## src/rtl/riskv_wb_arbiter.sv

```systemverilog
// 2:1 Wishbone B4 classic arbiter merging the Riskv iBus (fetch) and dBus (load/store) masters.
// Optional grant watchdog is enabled by defining RISKV_WB_ARB_TIMEOUT_EN.
module riskv_wb_arbiter #(
  parameter int unsigned PRIO_MODE      = 0,
  parameter int unsigned TIMEOUT_CYCLES = 255
) (
  input  logic        clk,
  input  logic        reset,
  input  logic [29:0] iBusWishbone_ADR,
  input  logic [3:0]  iBusWishbone_SEL,
  input  logic        iBusWishbone_CYC,
  input  logic        iBusWishbone_STB,
  output logic [31:0] iBusWishbone_DAT_MISO,
  output logic        iBusWishbone_ACK,
  output logic        iBusWishbone_ERR,
  input  logic [29:0] dBusWishbone_ADR,
  input  logic [31:0] dBusWishbone_DAT_MOSI,
  input  logic [3:0]  dBusWishbone_SEL,
  input  logic        dBusWishbone_CYC,
  input  logic        dBusWishbone_STB,
  input  logic        dBusWishbone_WE,
  output logic [31:0] dBusWishbone_DAT_MISO,
  output logic        dBusWishbone_ACK,
  output logic        dBusWishbone_ERR,
  output logic [29:0] sWishbone_ADR,
  output logic [31:0] sWishbone_DAT_MOSI,
  output logic [3:0]  sWishbone_SEL,
  output logic        sWishbone_CYC,
  output logic        sWishbone_STB,
  output logic        sWishbone_WE,
  input  logic [31:0] sWishbone_DAT_MISO,
  input  logic        sWishbone_ACK,
  input  logic        sWishbone_ERR
);

  typedef enum logic [1:0] {StIdle, StGntI, StGntD} state_e;

  state_e state_q, state_d;
  logic   last_d_q, last_d_d;  // 1: dBus was served last
  logic   req_i, req_d;
  logic   gnt_i, gnt_d;
  logic   cyc_gnt, s_done, timeout;

  assign req_i   = iBusWishbone_CYC & iBusWishbone_STB;
  assign req_d   = dBusWishbone_CYC & dBusWishbone_STB;
  assign gnt_i   = (state_q == StGntI);
  assign gnt_d   = (state_q == StGntD);
  assign cyc_gnt = (gnt_i & iBusWishbone_CYC) | (gnt_d & dBusWishbone_CYC);
  assign s_done  = sWishbone_ACK | sWishbone_ERR;

`ifdef RISKV_WB_ARB_TIMEOUT_EN
  localparam int unsigned CntW = (TIMEOUT_CYCLES > 0) ? $clog2(TIMEOUT_CYCLES + 1) : 1;

  logic [CntW-1:0] cnt_q, cnt_d;

  // Cleared while idle so every grant starts counting from zero.
  always_comb begin
    cnt_d = cnt_q;
    if (state_q == StIdle) begin
      cnt_d = '0;
    end else if (!s_done) begin
      cnt_d = cnt_q + 1'b1;
    end
  end

  always_ff @(posedge clk) begin
    if (reset) begin
      cnt_q <= '0;
    end else begin
      cnt_q <= cnt_d;
    end
  end

  assign timeout = cyc_gnt & ~s_done & (cnt_q == CntW'(TIMEOUT_CYCLES));
`else
  logic unused_timeout_cfg;
  assign unused_timeout_cfg = ^TIMEOUT_CYCLES;
  assign timeout            = 1'b0;
`endif

  always_ff @(posedge clk) begin
    if (reset) begin
      state_q  <= StIdle;
      last_d_q <= 1'b0;
    end else begin
      state_q  <= state_d;
      last_d_q <= last_d_d;
    end
  end

  always_comb begin
    state_d  = state_q;
    last_d_d = last_d_q;
    case (state_q)
      StIdle: begin
        if (req_i && req_d) begin
          state_d = ((PRIO_MODE != 0) || !last_d_q) ? StGntD : StGntI;
        end else if (req_d) begin
          state_d = StGntD;
        end else if (req_i) begin
          state_d = StGntI;
        end
      end
      StGntI: begin
        // Abort leaves the round-robin history untouched.
        if (!iBusWishbone_CYC) begin
          state_d = StIdle;
        end else if (s_done || timeout) begin
          state_d  = StIdle;
          last_d_d = 1'b0;
        end
      end
      StGntD: begin
        if (!dBusWishbone_CYC) begin
          state_d = StIdle;
        end else if (s_done || timeout) begin
          state_d  = StIdle;
          last_d_d = 1'b1;
        end
      end
      default: state_d = StIdle;
    endcase
  end

  always_comb begin
    sWishbone_ADR      = '0;
    sWishbone_DAT_MOSI = '0;
    sWishbone_SEL      = '0;
    sWishbone_CYC      = 1'b0;
    sWishbone_STB      = 1'b0;
    sWishbone_WE       = 1'b0;
    if (gnt_i) begin
      sWishbone_ADR = iBusWishbone_ADR;
      sWishbone_SEL = iBusWishbone_SEL;
      sWishbone_CYC = iBusWishbone_CYC & ~timeout;
      sWishbone_STB = iBusWishbone_STB & ~timeout;
    end else if (gnt_d) begin
      sWishbone_ADR      = dBusWishbone_ADR;
      sWishbone_DAT_MOSI = dBusWishbone_DAT_MOSI;
      sWishbone_SEL      = dBusWishbone_SEL;
      sWishbone_CYC      = dBusWishbone_CYC & ~timeout;
      sWishbone_STB      = dBusWishbone_STB & ~timeout;
      sWishbone_WE       = dBusWishbone_WE;
    end
  end

  // Responses are gated by the master's own CYC so an aborted cycle never sees an ACK.
  assign iBusWishbone_ACK      = gnt_i & iBusWishbone_CYC & sWishbone_ACK;
  assign iBusWishbone_ERR      = gnt_i & iBusWishbone_CYC & (sWishbone_ERR | timeout);
  assign dBusWishbone_ACK      = gnt_d & dBusWishbone_CYC & sWishbone_ACK;
  assign dBusWishbone_ERR      = gnt_d & dBusWishbone_CYC & (sWishbone_ERR | timeout);
  assign iBusWishbone_DAT_MISO = sWishbone_DAT_MISO;
  assign dBusWishbone_DAT_MISO = sWishbone_DAT_MISO;

endmodule

```

## config.mk

```make
export PLATFORM = asap7
export DESIGN_NAME = riskv_wb_arbiter
export DESIGN_NICKNAME = d
export VERILOG_FILES = /design/src/rtl/riskv_wb_arbiter.sv
export SDC_FILE = /design/constraint.sdc
export NUM_CORES = 1
export LEC_CHECK = 0
export ABC_AREA = 1
export BUFFER_PORTS_ARGS = -buffer_cell BUFx4_ASAP7_75t_R
export CORE_ASPECT_RATIO = 0.7
export CORE_MARGIN = 3
export CORE_UTILIZATION = 26
export CORNER = TC
export DETAILED_ROUTE_END_ITERATION = 16
export GPL_ROUTABILITY_DRIVEN = 0
export PLACE_DENSITY = 0.8
export SLEW_MARGIN = 10
export SYNTH_ARGS = -nofsm -noshare
export SYNTH_HDL_FRONTEND = slang
export SYNTH_SLANG_ARGS = --single-unit
```

## constraint.sdc

```tcl
# times in ps, capacitances in fF
create_clock -name clk -period 170 [get_ports clk]
set_input_delay 8.5 -clock clk [delete_from_list [all_inputs] [get_ports clk]]
set_output_delay 8.5 -clock clk [all_outputs]
set_load 3 [all_outputs]
```

======== Yosys cells after proc, flatten, opt, wreduce, memory -nomap -nowiden ========
Cells that the tools add are included.
word-level totals
  bits in registers ....................... 3
  output and inout bits ................... 137
operators by class
  eq/ne operators ......................... 7
  muxes and demuxes ....................... 25
  bitwise operators ....................... 9
  reductions and logical operators ........ 4
operators by type and width
  operator                                                         number
  32-bit two-way mux                                               2
  30-bit two-way mux                                               2
  2-bit two-way mux                                                7
  1-bit two-way mux                                                10
  1-bit bitwise AND                                                8
  4-bit two-way mux                                                2
  2-bit case mux with 3 select lines                               1
  5-bit AND reduction                                              1
  2-bit by 1-bit != test with 1-bit output, second input constant  2
  2-bit != test, second input constant                             2
  4-bit != test, second input constant                             1
  2-bit by 1-bit == test with 1-bit output, second input constant  1
  2-bit == test, second input constant                             1
  2-bit logical NOT                                                1
  1-bit case mux with 2 select lines                               1
  2-bit nonzero test                                               1
  1-bit logical AND                                                1
  1-bit OR                                                         1

======== Logic depth before layout (Yosys ltp) ========
Gate-level depths: netlist of the first run.
  depth in word-level cells ............... 5
  mapped depth ............................ 6

======== Least setup slack after synthesis of the first run ========
No wires, ideal clock.
  path type ............................... reg2reg
  start ................................... reg state_q[0]
  end ..................................... reg state_q[1]
  library setup time ...................... 17.5 ps
  data arrival time ....................... 166.5 ps
  slack ................................... -14.0 ps
  cell stages (with the launch flop) ...... 7
  path buffers ............................ 2
  path through ............................ DFFHQNx1 -> BUFx12f -> INVx6 -> NOR2x2 -> BUFx6f -> AND3x1 -> OA21x2
between the ends
  longest elaborated chain between the ends .. 2
RTL lines
  what                                                                        line  RTL
  start: declaration                                                          38    state_e state_q, state_d;
  start signal: assignment                                                    83    state_q <= StIdle;
  start signal: assignment                                                    86    state_q <= state_d;
  2-bit == test (tied with other cells)                                       94    case (state_q)
  2-bit case mux with 3 select lines / 4-bit != test (equally long branches)  --
Parallel ways exist; a longest one is shown, timed or not.
A chain may end at the register's enable or synchronous reset.

======== Final worst setup path of the first run ========
  start ................................... reg state_q[1]
  end ..................................... out iBusWishbone_ERR
between the ends
  longest elaborated chain between the ends .. 3
RTL lines
  what                                      line  RTL
  2-bit by 1-bit == test with 1-bit output  46    assign gnt_i = (state_q == StGntI);
  1-bit bitwise AND (2 in series)           149   assign iBusWishbone_ERR = gnt_i & iBusWishbone_CYC & (sWishbone_ERR | timeout);
  end: declaration                          15    output logic iBusWishbone_ERR,
No other way between the ends.

==> summary.md, run 1 <==
| Metric | Value |
|---|---|
| Run status | finished, violations left |
| Violations in the final reports | setup timing |
| P per Cell Area | roughly 8500 mW/mm^2 |
| Aggregate routed wire length | about 1200 um |
| Number of input and output port buffers inserted | 181 |
| Final critical-path setup slack | -61.1 ps |
| I/O pin total | around 280 |
| Number of buffers between clock root and the deepest sink | 2 |
| Average detailed-routed wire length per instance | around 3.3 um |
| M3 track utilization from global routing | 8.14% |
| Clk root buf | BUFx2_ASAP7_75t_R |
| Antenna fix cells | 0 |
| Setup repair after global routing missed its margin | yes |
| Standard-cell row count | 25 |
| Post-synthesis instance area | around 18 sq um |
| Wire length of the first global-routing pass | about 1500 um |
| Number of register bits inferred by synthesis | 3 |
| Maximum fanout encountered on the critical timing path | 3 |
| Half-perimeter wire length after detailed placement | 1030 um |
| Number of global-route vias before repair | 2250 |
| Synthesized area divided by synthesized cell count | roughly 0.10 sq um |
| Area enclosed by the die boundary | between 200 and 250 sq um |
| Synthesized netlist cell count | around 180 |
| Worst hold path cell count | 3 |
| Leading post-synthesis cells by cell area | BUFx2_ASAP7_75t_R (27%), AO22x2_ASAP7_75t_R (24%), AND3x1_ASAP7_75t_R (17%), DFFHQNx1_ASAP7_75t_R (4.7%), AO22x1_ASAP7_75t_R (3.6%) |
| Routing usage on M4 | about 6.6% |
| Maximum vdd drop | 2.13 mV |
| Total Nets Final | 450 |
| Highest-delay cell along the critical path | DFFHQNx2_ASAP7_75t_R |
| FF-to-FF path depth | 8 |
| CP startpoint kind | flip-flop |
| Clock slew seen by the registers of the worst setup and hold paths | 11 ps |
| Type of the worst setup path | flip-flop to output pin |
| Worst path cell trace | BUFx6f > BUFx3 > NAND3x2 > INVx2 > AND2x2 > BUFx4 |
| Final critical path time including I/O delays and setup | about 230 ps |
| Post-CTS Hold Fix Bufs | 0 |
| Insertion delay of the later-clocked pin in the worst-skew pair | 35 ps |
| Global Route Usage Sum | around 6.2% |
| GRT Residual Overflow | 0 |
| Syn nets | roughly 320 |
| Number of vias per cell after detailed routing | roughly 6.3 |
| Max Slew Vio Count | 0 |
| Clock tree sinks | 3 |
| Number of hold violations in the final report | 0 |
| Via count of the routed design | 2253 |
| Ratio of cells with drive above 1 in the final layout | 82.1% |
| First-iteration detailed-routing DRC count | 41 |
| M2 track demand over resource in global routing | under 10% |
| Max-slew headroom | 86.0% |
| Die H | roughly 13 um |
| Core box area | between 60 and 70 sq um |
| Remaining number of nets flagged by the antenna check after routing | 0 |
| Worst Setup End Kind | output pin |
| Chip Width | ~16 um |
| Clock tree from TritonCTS | done |
| Post-route DRC violation count | 0 |
| Delay of the slowest critical-path stage | 61 ps |
| Largest net degree at the start of global routing | 36 |
| Worst slack, placed | -44.4 ps |
| Type of the tightest min-delay check | input pin to flip-flop |
| Total number of yosys warnings | 1 |
| Crit share post-route | 136% |
| Number of setup violations in the final report | 76 |
| Most common library cells after synthesis | BUFx2_ASAP7_75t_R (69), AND3x1_ASAP7_75t_R (36), AO22x2_ASAP7_75t_R (30) |
| Dominant register cell in the synthesized netlist | DFFHQNx1_ASAP7_75t_R |
| Growth of design area from synthesis to finish | 107% |
| Number of H-tree levels | 1 |
| Reported max-cap violation count | 0 |
| Required time worst endpoint | 162 ps |
| Number of unique standard cell types used by synthesis | 24 |
| Biggest area consumer among synthesized cells | BUFx2_ASAP7_75t_R |
| Part of the Yosys area used for sequential elements | 4.75% |
| Async set or reset register ratio after synthesis | 0% |
| Starting density of the core | 27.3% |
| TritonRoute pass-1 iters | 4 |
| Maximum operating frequency | 4330 MHz |
| CTS Buf Count | 3 |
| Worst Tran Pin Value | between 40 and 50 ps |
| Most Crowded Layer GR | M2 |
| Most frequent cell after synthesis | BUFx2_ASAP7_75t_R |
| Area fraction of the dominant cell type after synthesis | a little over a quarter |
| Final-layout worst hold slack | approximately 4.4 ps |
| Worst-case clock skew | approximately 1.7 ps |
| WP data arrival | 223 ps |
| Reported leakage power | ~0.055 uW |
-- area by class of cell --
| class | instances | area [sq um] |
|---|---|---|
| sequential | 3 | 0.904 |
| fill | 342 | 29.2 |
| multi-input combinational | 94 | 11.1 |
| clock buffer | 4 | 0.292 |
| timing repair inverter | 1 | 0.0875 |
| tap | 50 | 1.46 |
| timing repair buffer | 199 | 23.9 |
| inverter | 7 | 0.525 |
-- state kept, by name (all words and copies together) (netlist names) --
register,cells
last_d_q,1
state_q,2
-- metrics by stage --
step           power [uW]  std cells  setup TNS, ps  cell area [sq um]  util, %
2_1_floorplan         176        183           -195               18.6        -
3_3_place_gp          251        347          -2716               33.4     49.5
3_5_place_dp          252        347          -2851               33.4     49.5
4_1_cts               311        355          -4292               36.0     53.4
5_1_grt               336        358          -4596               38.2     56.6
6_report              324        358          -4066               38.2     56.6
-- what timing repair did --
item | CTS | global route
pin swaps | 4 | 4
cloned | 1 | 2
setup endpoints to repair | 76 | 76
gates resized for setup | 71 | 90
setup buffers | 3 | 1
-- worst paths after layout --
| path | startpoint | end | slack (ps) |
|---|---|---|---|
| worst max-delay path | state_q[1] | iBusWishbone_ERR | -61 |
| worst min-delay path | reset | state_q[0] | 4 |
| worst max register to register | state_q[0] | last_d_q | -41 |
| worst min register to register | last_d_q | state_q[0] | 74 |
-- cells by family after synthesis --
family | Yosys count | synth area share, %
simple gates | 52 | 26.8
flops | 3 | 4.75
buf+inv | 86 | 36.6
compound gates | 42 | 31.8
-- layer usage --
metal  up-vias  routed length (um)
M3         234                 359
M5          55                 219
M6           2                  36
M1         826                   -
M4         161                 235
M7           -                   0
M2         975                 330
-- report_power, final --
group	switching [uW]	internal, uW	total, uW
clock	11.5	23.4	34.9
combinational	102	161	263
sequential	2.21	23.8	26.0
total	116	208	324
-- cell usage in the layout, fill, tap and decap left out, drive strengths merged --
master | netlist | final
BUF | 79 | 203
AND3 | 36 | 36
AO22 | 35 | 35
INV | 7 | 8
NAND2 | 6 | 6
NOR2 | 5 | 5
AND2 | 3 | 3
DFFHQN | 3 | 3
NAND3 | 2 | 2
OAI21 | 2 | 2
AOI21 | 2 | 2
OA21 | 1 | 1
AOI211 | 1 | 1
AO21 | 1 | 1
-- critical path: cells and delay by family, from the launching register on --
family | cells | cell delay (ps)
DFF | 1 | 61
buffers and inverters | 4 | 88
and+or+nand+nor | 2 | 37
Note: power is estimated with default switching activity, not from simulation.
==> run 2: changes to the inputs <==
Settings changed: CORE_MARGIN 3 to 1.
==> run 2 against run 1 <==
Effect of this change: the flow still finishes with violations (setup timing); non-clock buffer count increased by 9; worst hold slack improved by 1.2 ps; fmax increased by 0.32%; wire length decreased by 28%; core utilization increased by 4.6 points.
==> summary.md, run 2 (synthesis results as in run 1) <==
| Metric | Value |
|---|---|
| Max Slew Vio Count | 0 (unchanged) |
| Insertion delay of the later-clocked pin in the worst-skew pair | 34 ps (about the same) |
| Maximum fanout encountered on the critical timing path | 8 (+5) |
| P per Cell Area | 8610 mW/mm^2 (+1.5%) |
| Global Route Usage Sum | 9.08% (+2.9 points) |
| Reported leakage power | 0.0614 uW (+11%) |
| Standard-cell row count | 25 (unchanged) |
| Antenna fix cells | 0 (unchanged) |
| CTS Buf Count | 3 (unchanged) |
| Final critical-path setup slack | -60.4 ps (+0.745 ps) |
| Worst slack, placed | -40.5 ps (+3.90 ps) |
| Worst-case register-to-register setup slack | -37 ps (+4 ps) |
| Type of the tightest min-delay check | input pin to flip-flop |
| Routing usage on M4 | 4.13% (-2.4 points) |
| Largest net degree at the start of global routing | 22 (-39%) |
| Average detailed-routed wire length per instance | 2.29 um (-31%) |
| TritonRoute pass-1 iters | 2 (-2) |
| Worst-case clock skew | 1.62 ps (-0.0757 ps) |
| TNS Setup | -3744 ps (+322 ps) |
| Leading cell types in the layout, fill and taps excluded | BUFx4_ASAP7_75t_R (110), BUFx6f_ASAP7_75t_R (82), AO22x2_ASAP7_75t_R (35), AND3x1_ASAP7_75t_R (30), BUFx3_ASAP7_75t_R (8) |
| Setup repair after global routing missed its margin | yes |
| Required time worst endpoint | 162 ps (about the same) |
| Chip Width | 12.1 um (-25%) |
| Delay of the slowest critical-path stage | 56 ps (-5 ps) |
| M2 track demand over resource in global routing | 19.0% (+9.2 points) |
| Core box area | 67.4 sq um (unchanged) |
| Most Crowded Layer GR | M2 |
| Clock tree sinks | 3 (unchanged) |
| Number of buffers between clock root and the deepest sink | 2 (unchanged) |
| Post-route DRC violation count | 0 (unchanged) |
| GRT Residual Overflow | 0 (unchanged) |
| Type of the worst setup path | flip-flop to output pin |
| Highest-delay cell along the critical path | DFFHQNx1_ASAP7_75t_R |
| Number of hold violations in the final report | 0 (unchanged) |
| Worst Tran Pin Value | 41.0 ps (-3.80 ps) |
| M3 track utilization from global routing | 14.4% (+6.3 points) |
| Total Nets Final | 463 (+2.9%) |
| Clock tree from TritonCTS | done |
| WP data arrival | 222 ps (about the same) |
| Number of global-route vias before repair | 2386 (+6.0%) |
| Leading registers by flop count | state_q: 2 flops, last_d_q: 1 flops |
| Starting density of the core | 27.3% (unchanged) |
| Number of input and output port buffers inserted | 181 (unchanged) |
| Maximum vdd drop | 2.01 mV (-5.6%) |
| Crit share post-route | 136% (-0.44 points) |
| Number of vias per cell after detailed routing | 6.29 (-0.12%) |
| Area enclosed by the die boundary | 109 sq um (-48%) |
| Run status | finished, violations left |
| Clock slew seen by the registers of the worst setup and hold paths | 9 ps (about the same) |
| Aggregate routed wire length | 849 um (-28%) |
| First-iteration detailed-routing DRC count | 43 (+4.9%) |
| Via count of the routed design | 2332 (+3.5%) |
| Max-slew headroom | 87.2% (+1.2 points) |
| Largest register FFs | 2 (unchanged) |
| Reported max-cap violation count | 0 (unchanged) |
| Worst Setup End Kind | output pin |
| Number of H-tree levels | 1 (unchanged) |
| Ratio of cells with drive above 1 in the final layout | 84.4% (+2.3 points) |
| Largest Register | state_q |
| Number of setup violations in the final report | 76 (unchanged) |
| Post-CTS Hold Fix Bufs | 0 (unchanged) |
| Remaining number of nets flagged by the antenna check after routing | 0 (unchanged) |
| Fill cell count | 338 (-1.2%) |
| Maximum operating frequency | 4340 MHz (+0.32%) |
| Clk root buf | BUFx2_ASAP7_75t_R |
| Wire length of the first global-routing pass | 1240 um (-19%) |
| Final critical path time including I/O delays and setup | 230 ps (-0.745 ps) |
| Violations in the final reports | setup timing |
| Worst path cell trace | BUFx6f > INVx8 > NAND2x2 > BUFx6f > INVx6 > AO22x2 > BUFx6f |
| Leading cell type in the layout, fill and taps excluded | BUFx4_ASAP7_75t_R |
| Growth of design area from synthesis to finish | 124% |
| Die H | 9.04 um (-31%) |
| CP startpoint kind | flip-flop |
| Cell with the most instances on the worst path | BUFx6f_ASAP7_75t_R |
| Half-perimeter wire length after detailed placement | 655 um (-37%) |
| I/O pin total | 278 (unchanged) |
## run 2: what timing repair did
item	4_1_cts	5_1_grt
hold endpoints to repair	0	0
setup buffers	9	1
pin swaps	32	9
cloned	10	0
resized for setup	189	13
endpoints found under the setup margin	76	76
## run 2: cell type report
cell class              instances  area, sq um  share of cell area [%]
clock buffers                   4        0.292                   0.706
inverters                       7        0.569                    1.38
multi-input cells              94         11.8                    28.5
flip-flops and latches          3        0.875                    2.12
well taps                      50         1.46                    3.53
repair buffers                208         25.8                    62.6
repair inverters                5        0.481                    1.17
## run 2: path summary, 6_finish.rpt
| path | startpoint | end | cells after the start |
|---|---|---|---|
| max | state_q[0] | sWishbone_ADR[2] | 7 |
| max reg2reg | state_q[0] | last_d_q | 8 |
| min reg2reg | last_d_q | last_d_q | 3 |
| min | reset | state_q[0] | 3 |
## run 2: through the flow
step / hold slack (ps) / instances / instance area, sq um / total power, uW / utilization [%]
final: 5.58 / 371 / 41.3 / 355 / 61.2
after global routing: 5.05 / 371 / 41.3 / 368 / 61.2
after CTS: 5.05 / 371 / 40.4 / 352 / 59.8
after detailed placement: 17.1 / 348 / 33.4 / 248 / 49.6
after global placement: 17.1 / 348 / 33.4 / 247 / 49.6
after floorplan: 17.7 / 183 / 18.6 / 176 / -
## run 2: report_power, final
part	internal (uW)	leakage (uW)	total [uW]	switching [uW]
Clock	23.4	0.000273	34.6	11.2
Combinational	185	0.0604	296	111
Sequential	23.5	0.000670	24.5	1.09
## run 2: routing by layer
layer  part of all wire (%)  wire length, um
M7                        0                0
M6                      3.7               31
M5                       13              114
M4                       12              100
M3                       36              306
M2                       35              295
## run 2: worst max-delay path, delay by kind of cell, from the launching register on
family	cells	cell delay, ps
and+or+nand+nor	1	14
buffers and inverters	5	86
AOI/OAI and AO/OA	1	28
DFF	1	56
==> run 3: changes to the inputs <==
Settings changed: ABC_AREA 1 to default, CORE_UTILIZATION 26 to 25.
==> run 3 against run 2 <==
Effect of this change: highest routed layer unchanged; sequential share of layout area is 0.39 points higher; the run still ends with setup timing unresolved; largest cell class unchanged; setup slack better by 2.5 ps; global-route usage is 0.47 points lower; clock-buffer cell count stayed put; area after synthesis is 5.1% lower; via count is 4.8% lower.
==> summary.md, run 3 <==
| Metric | Value |
|---|---|
| Run status | finished, violations left |
| Violations in the final reports | setup timing |
| Fill cell count | 358 (+5.9%) |
| Async set or reset register ratio after synthesis | 0% (unchanged) |
| Required time worst endpoint | 162 ps (about the same) |
| Average detailed-routed wire length per instance | 2.35 um (+2.5%) |
| Syn nets | 318 (-1.9%) |
| Number of global-route vias before repair | 2334 (-2.2%) |
| TNS Setup | -3658 ps (+85.6 ps) |
| Chip Width | 12.0 um (-0.53%) |
| Total Nets Final | 439 (-5.2%) |
| I/O pin total | 278 (unchanged) |
| Final critical path time including I/O delays and setup | 228 ps (-2.52 ps) |
| Crit share post-route | 134% (-1.5 points) |
| Most common library cells after synthesis | BUFx2_ASAP7_75t_R (75), AND3x1_ASAP7_75t_R (38), AO22x2_ASAP7_75t_R (30) |
| Largest register FFs | 2 (unchanged) |
| CP startpoint kind | flip-flop |
| Leading registers by flop count | state_q: 2 flops, last_d_q: 1 flops |
| Number of H-tree levels | 1 (unchanged) |
| Starting density of the core | 26.1% (-1.2 points) |
| GRT Residual Overflow | 0 (unchanged) |
| Type of the tightest min-delay check | input pin to flip-flop |
| Antenna fix cells | 0 (unchanged) |
| Placement-stage cell area | 32.2 sq um (-3.7%) |
| Leading cell type in the layout, fill and taps excluded | BUFx4_ASAP7_75t_R |
| Maximum operating frequency | 4390 MHz (+1.1%) |
| Final Util | 53.8% (-7.4 points) |
| Number of vias per cell after detailed routing | 6.40 (+1.8%) |
| CTS Buf Count | 3 (unchanged) |
| Biggest area consumer among synthesized cells | BUFx2_ASAP7_75t_R |
| Number of input and output port buffers inserted | 181 (unchanged) |
| Growth of design area from synthesis to finish | 106% |
| Reported max-cap violation count | 0 (unchanged) |
| Type of the worst setup path | flip-flop to output pin |
| Half-perimeter wire length after detailed placement | 631 um (-3.7%) |
| Total number of yosys warnings | 1 (unchanged) |
| Seq. cell area | 0.904 sq um (+3.3%) |
| Maximum fanout encountered on the critical timing path | 20 (+12) |
| Setup repair after global routing missed its margin | yes |
| Post-synthesis instance area | 17.5 sq um (-5.1%) |
| Dominant register cell in the synthesized netlist | DFFHQNx1_ASAP7_75t_R |
| WP data arrival | 219 ps (-3 ps) |
| Final design instance area without fill | 36.1 sq um (-13%) |
| Aggregate routed wire length | 814 um (-4.1%) |
| Clock tree from TritonCTS | done |
| Final critical-path setup slack | -57.9 ps (+2.52 ps) |
| Worst-case clock skew | 1.45 ps (-0.168 ps) |
| Number of hold violations in the final report | 0 (unchanged) |
| Worst path cell trace | INVx3 > AND2x6 > AO22x1 > BUFx4 |
| Reported leakage power | 0.0507 uW (-17%) |
| Highest-delay cell along the critical path | DFFHQNx2_ASAP7_75t_R |
| Synthesized netlist cell count | 177 (-3.3%) |
| Largest net degree at the start of global routing | 34 (+55%) |
| Max Slew Vio Count | 0 (unchanged) |
| Worst Setup End Kind | output pin |
| Maximum vdd drop | 2.28 mV (+13%) |
| Ratio of cells with drive above 1 in the final layout | 92.3% (+7.8 points) |
| Area fraction of the dominant cell type after synthesis | 31.3% (+4.0 points) |
| Number of buffers and inverters on the critical path | 2 (-3) |
| Clock slew seen by the registers of the worst setup and hold paths | 10 ps (about the same) |
| Wire length of the first global-routing pass | 1190 um (-4.7%) |
| Clock tree sinks | 3 (unchanged) |
| Number of setup violations in the final report | 76 (unchanged) |
| Total chip power | 281 uW (-21%) |
| P per Cell Area | 7800 mW/mm^2 (-9.4%) |
| Most frequent cell after synthesis | BUFx2_ASAP7_75t_R |
| Cell type group with the largest total delay on the critical path | flip-flops |
| Leading post-synthesis cells by cell area | BUFx2_ASAP7_75t_R (31%), AO22x2_ASAP7_75t_R (25%), AND3x1_ASAP7_75t_R (19%), DFFHQNx1_ASAP7_75t_R (5.0%), AO22x1_ASAP7_75t_R (4.5%) |
| Largest Register | state_q |
| Clk root buf | BUFx2_ASAP7_75t_R |
| Via count of the routed design | 2221 (-4.8%) |
| Remaining number of nets flagged by the antenna check after routing | 0 (unchanged) |
| First-iteration detailed-routing DRC count | 28 (-35%) |
| Global Route Usage Sum | 8.61% (-0.47 points) |
| Post-route DRC violation count | 0 (unchanged) |
| Die H | 9.00 um (-0.49%) |
| Leading cell types in the layout, fill and taps excluded | BUFx4_ASAP7_75t_R (128), BUFx6f_ASAP7_75t_R (36), AO22x2_ASAP7_75t_R (30), AND3x2_ASAP7_75t_R (29), BUFx4f_ASAP7_75t_R (19) |
| Total area of multi-input combinational cells | 11.9 sq um (+1.5%) |
| Synthesized area divided by synthesized cell count | 0.0988 sq um (-1.8%) |
| Delay of the slowest critical-path stage | 71 ps (+14 ps) |
| Number of register bits inferred by synthesis | 3 (unchanged) |
| Standard-cell row count | 25 (unchanged) |
| Max-slew headroom | 85.3% (-1.9 points) |
| TritonRoute pass-1 iters | 2 (unchanged) |
| Insertion delay of the later-clocked pin in the worst-skew pair | 34 ps (about the same) |
| Number of buffers between clock root and the deepest sink | 2 (unchanged) |
| Worst Tran Pin Value | 46.9 ps (+5.97 ps) |
| Area enclosed by the die boundary | 108 sq um (-1.0%) |
| Part of the Yosys area used for sequential elements | 5.00% (+0.25 points) |
| Core box area | 67.1 sq um (-0.54%) |
| Number of unique standard cell types used by synthesis | 20 (-17%) |
==> run 3: changes by cell type in the layout (fill, tap and decap cells not counted), sizes merged, moves of 4 or more <==
cell   previous run  this run
BUF             212       193
INV              12         4
NAND2             6         2
AND2              3        10
==> run 3: final timing paths <==
kind | start | to | slack (ps) | depth (start not counted)
setup / recovery | state_q[1] | sWishbone_SEL[3] | -58 | 4
hold / removal | reset | last_d_q | 6 | 3
setup reg to reg | state_q[0] | state_q[0] | -32 | 5
hold reg to reg | last_d_q | last_d_q | 81 | 2
==> run 3: repair_timing <==
item / CTS / global route
gates resized for setup: 102 / 4
endpoints found under the setup margin: 76 / 76
hold buffers: 1 / 0
hold endpoints to repair: 1 / 0
gates cloned: 4 / 1
setup buffers: 2 / 1
pin swaps: 21 / 1
==> run 3: layout make-up <==
type,count,share of cell area (%)
Timing Repair Buffer,189,58.8
Multi-Input combinational cell,97,33.1
Tap cell,50,4.04
Sequential cell,3,2.51
Clock buffer,4,0.809
Inverter,4,0.687
==> run 3: kinds of logic after synthesis <==
| group | after synthesis | synth area share (%) |
|---|---|---|
| AOI/OAI and AO/OA | 42 | 33.1 |
| buffers and inverters | 82 | 35.8 |
| DFF | 3 | 5.00 |
| and+or+nand+nor | 50 | 26.1 |
==> run 3: layer usage <==
metal | track usage (%) | vias to the layer above | wire length [um]
M4 | 4.42 | 175 | 97
M5 | 5.54 | 55 | 128
M1 | - | 814 | -
M6 | 3.87 | 0 | 36
M7 | 0 | - | 0
M3 | 14.2 | 211 | 293
M2 | 16.3 | 966 | 259
==> run 3: tightest hold or removal path: cells and delay by family <==
family | cells | cell delay, ps
buf+inv | 2 | 36
simple gates | 1 | 8
==> run 3: metrics by stage <==
| step | cells | hold slack, ps | setup WS [ps] |
|---|---|---|---|
| floorplan | 177 | 3.05 | -19.4 |
| global placement | 334 | 17.1 | -32.5 |
| detailed placement | 334 | 17.1 | -34.3 |
| CTS | 345 | 5.07 | -58.0 |
| global route | 347 | 3.95 | -65.5 |
| finish | 347 | 5.51 | -57.9 |
==> run 3: power by group <==
part	leakage, uW	switching, uW	internal [uW]
Sequential	0.000772	2.48	23.3
Clock	0.000273	10.9	23.4
Combinational	0.0496	81.6	140
Total	0.0507	95.0	186
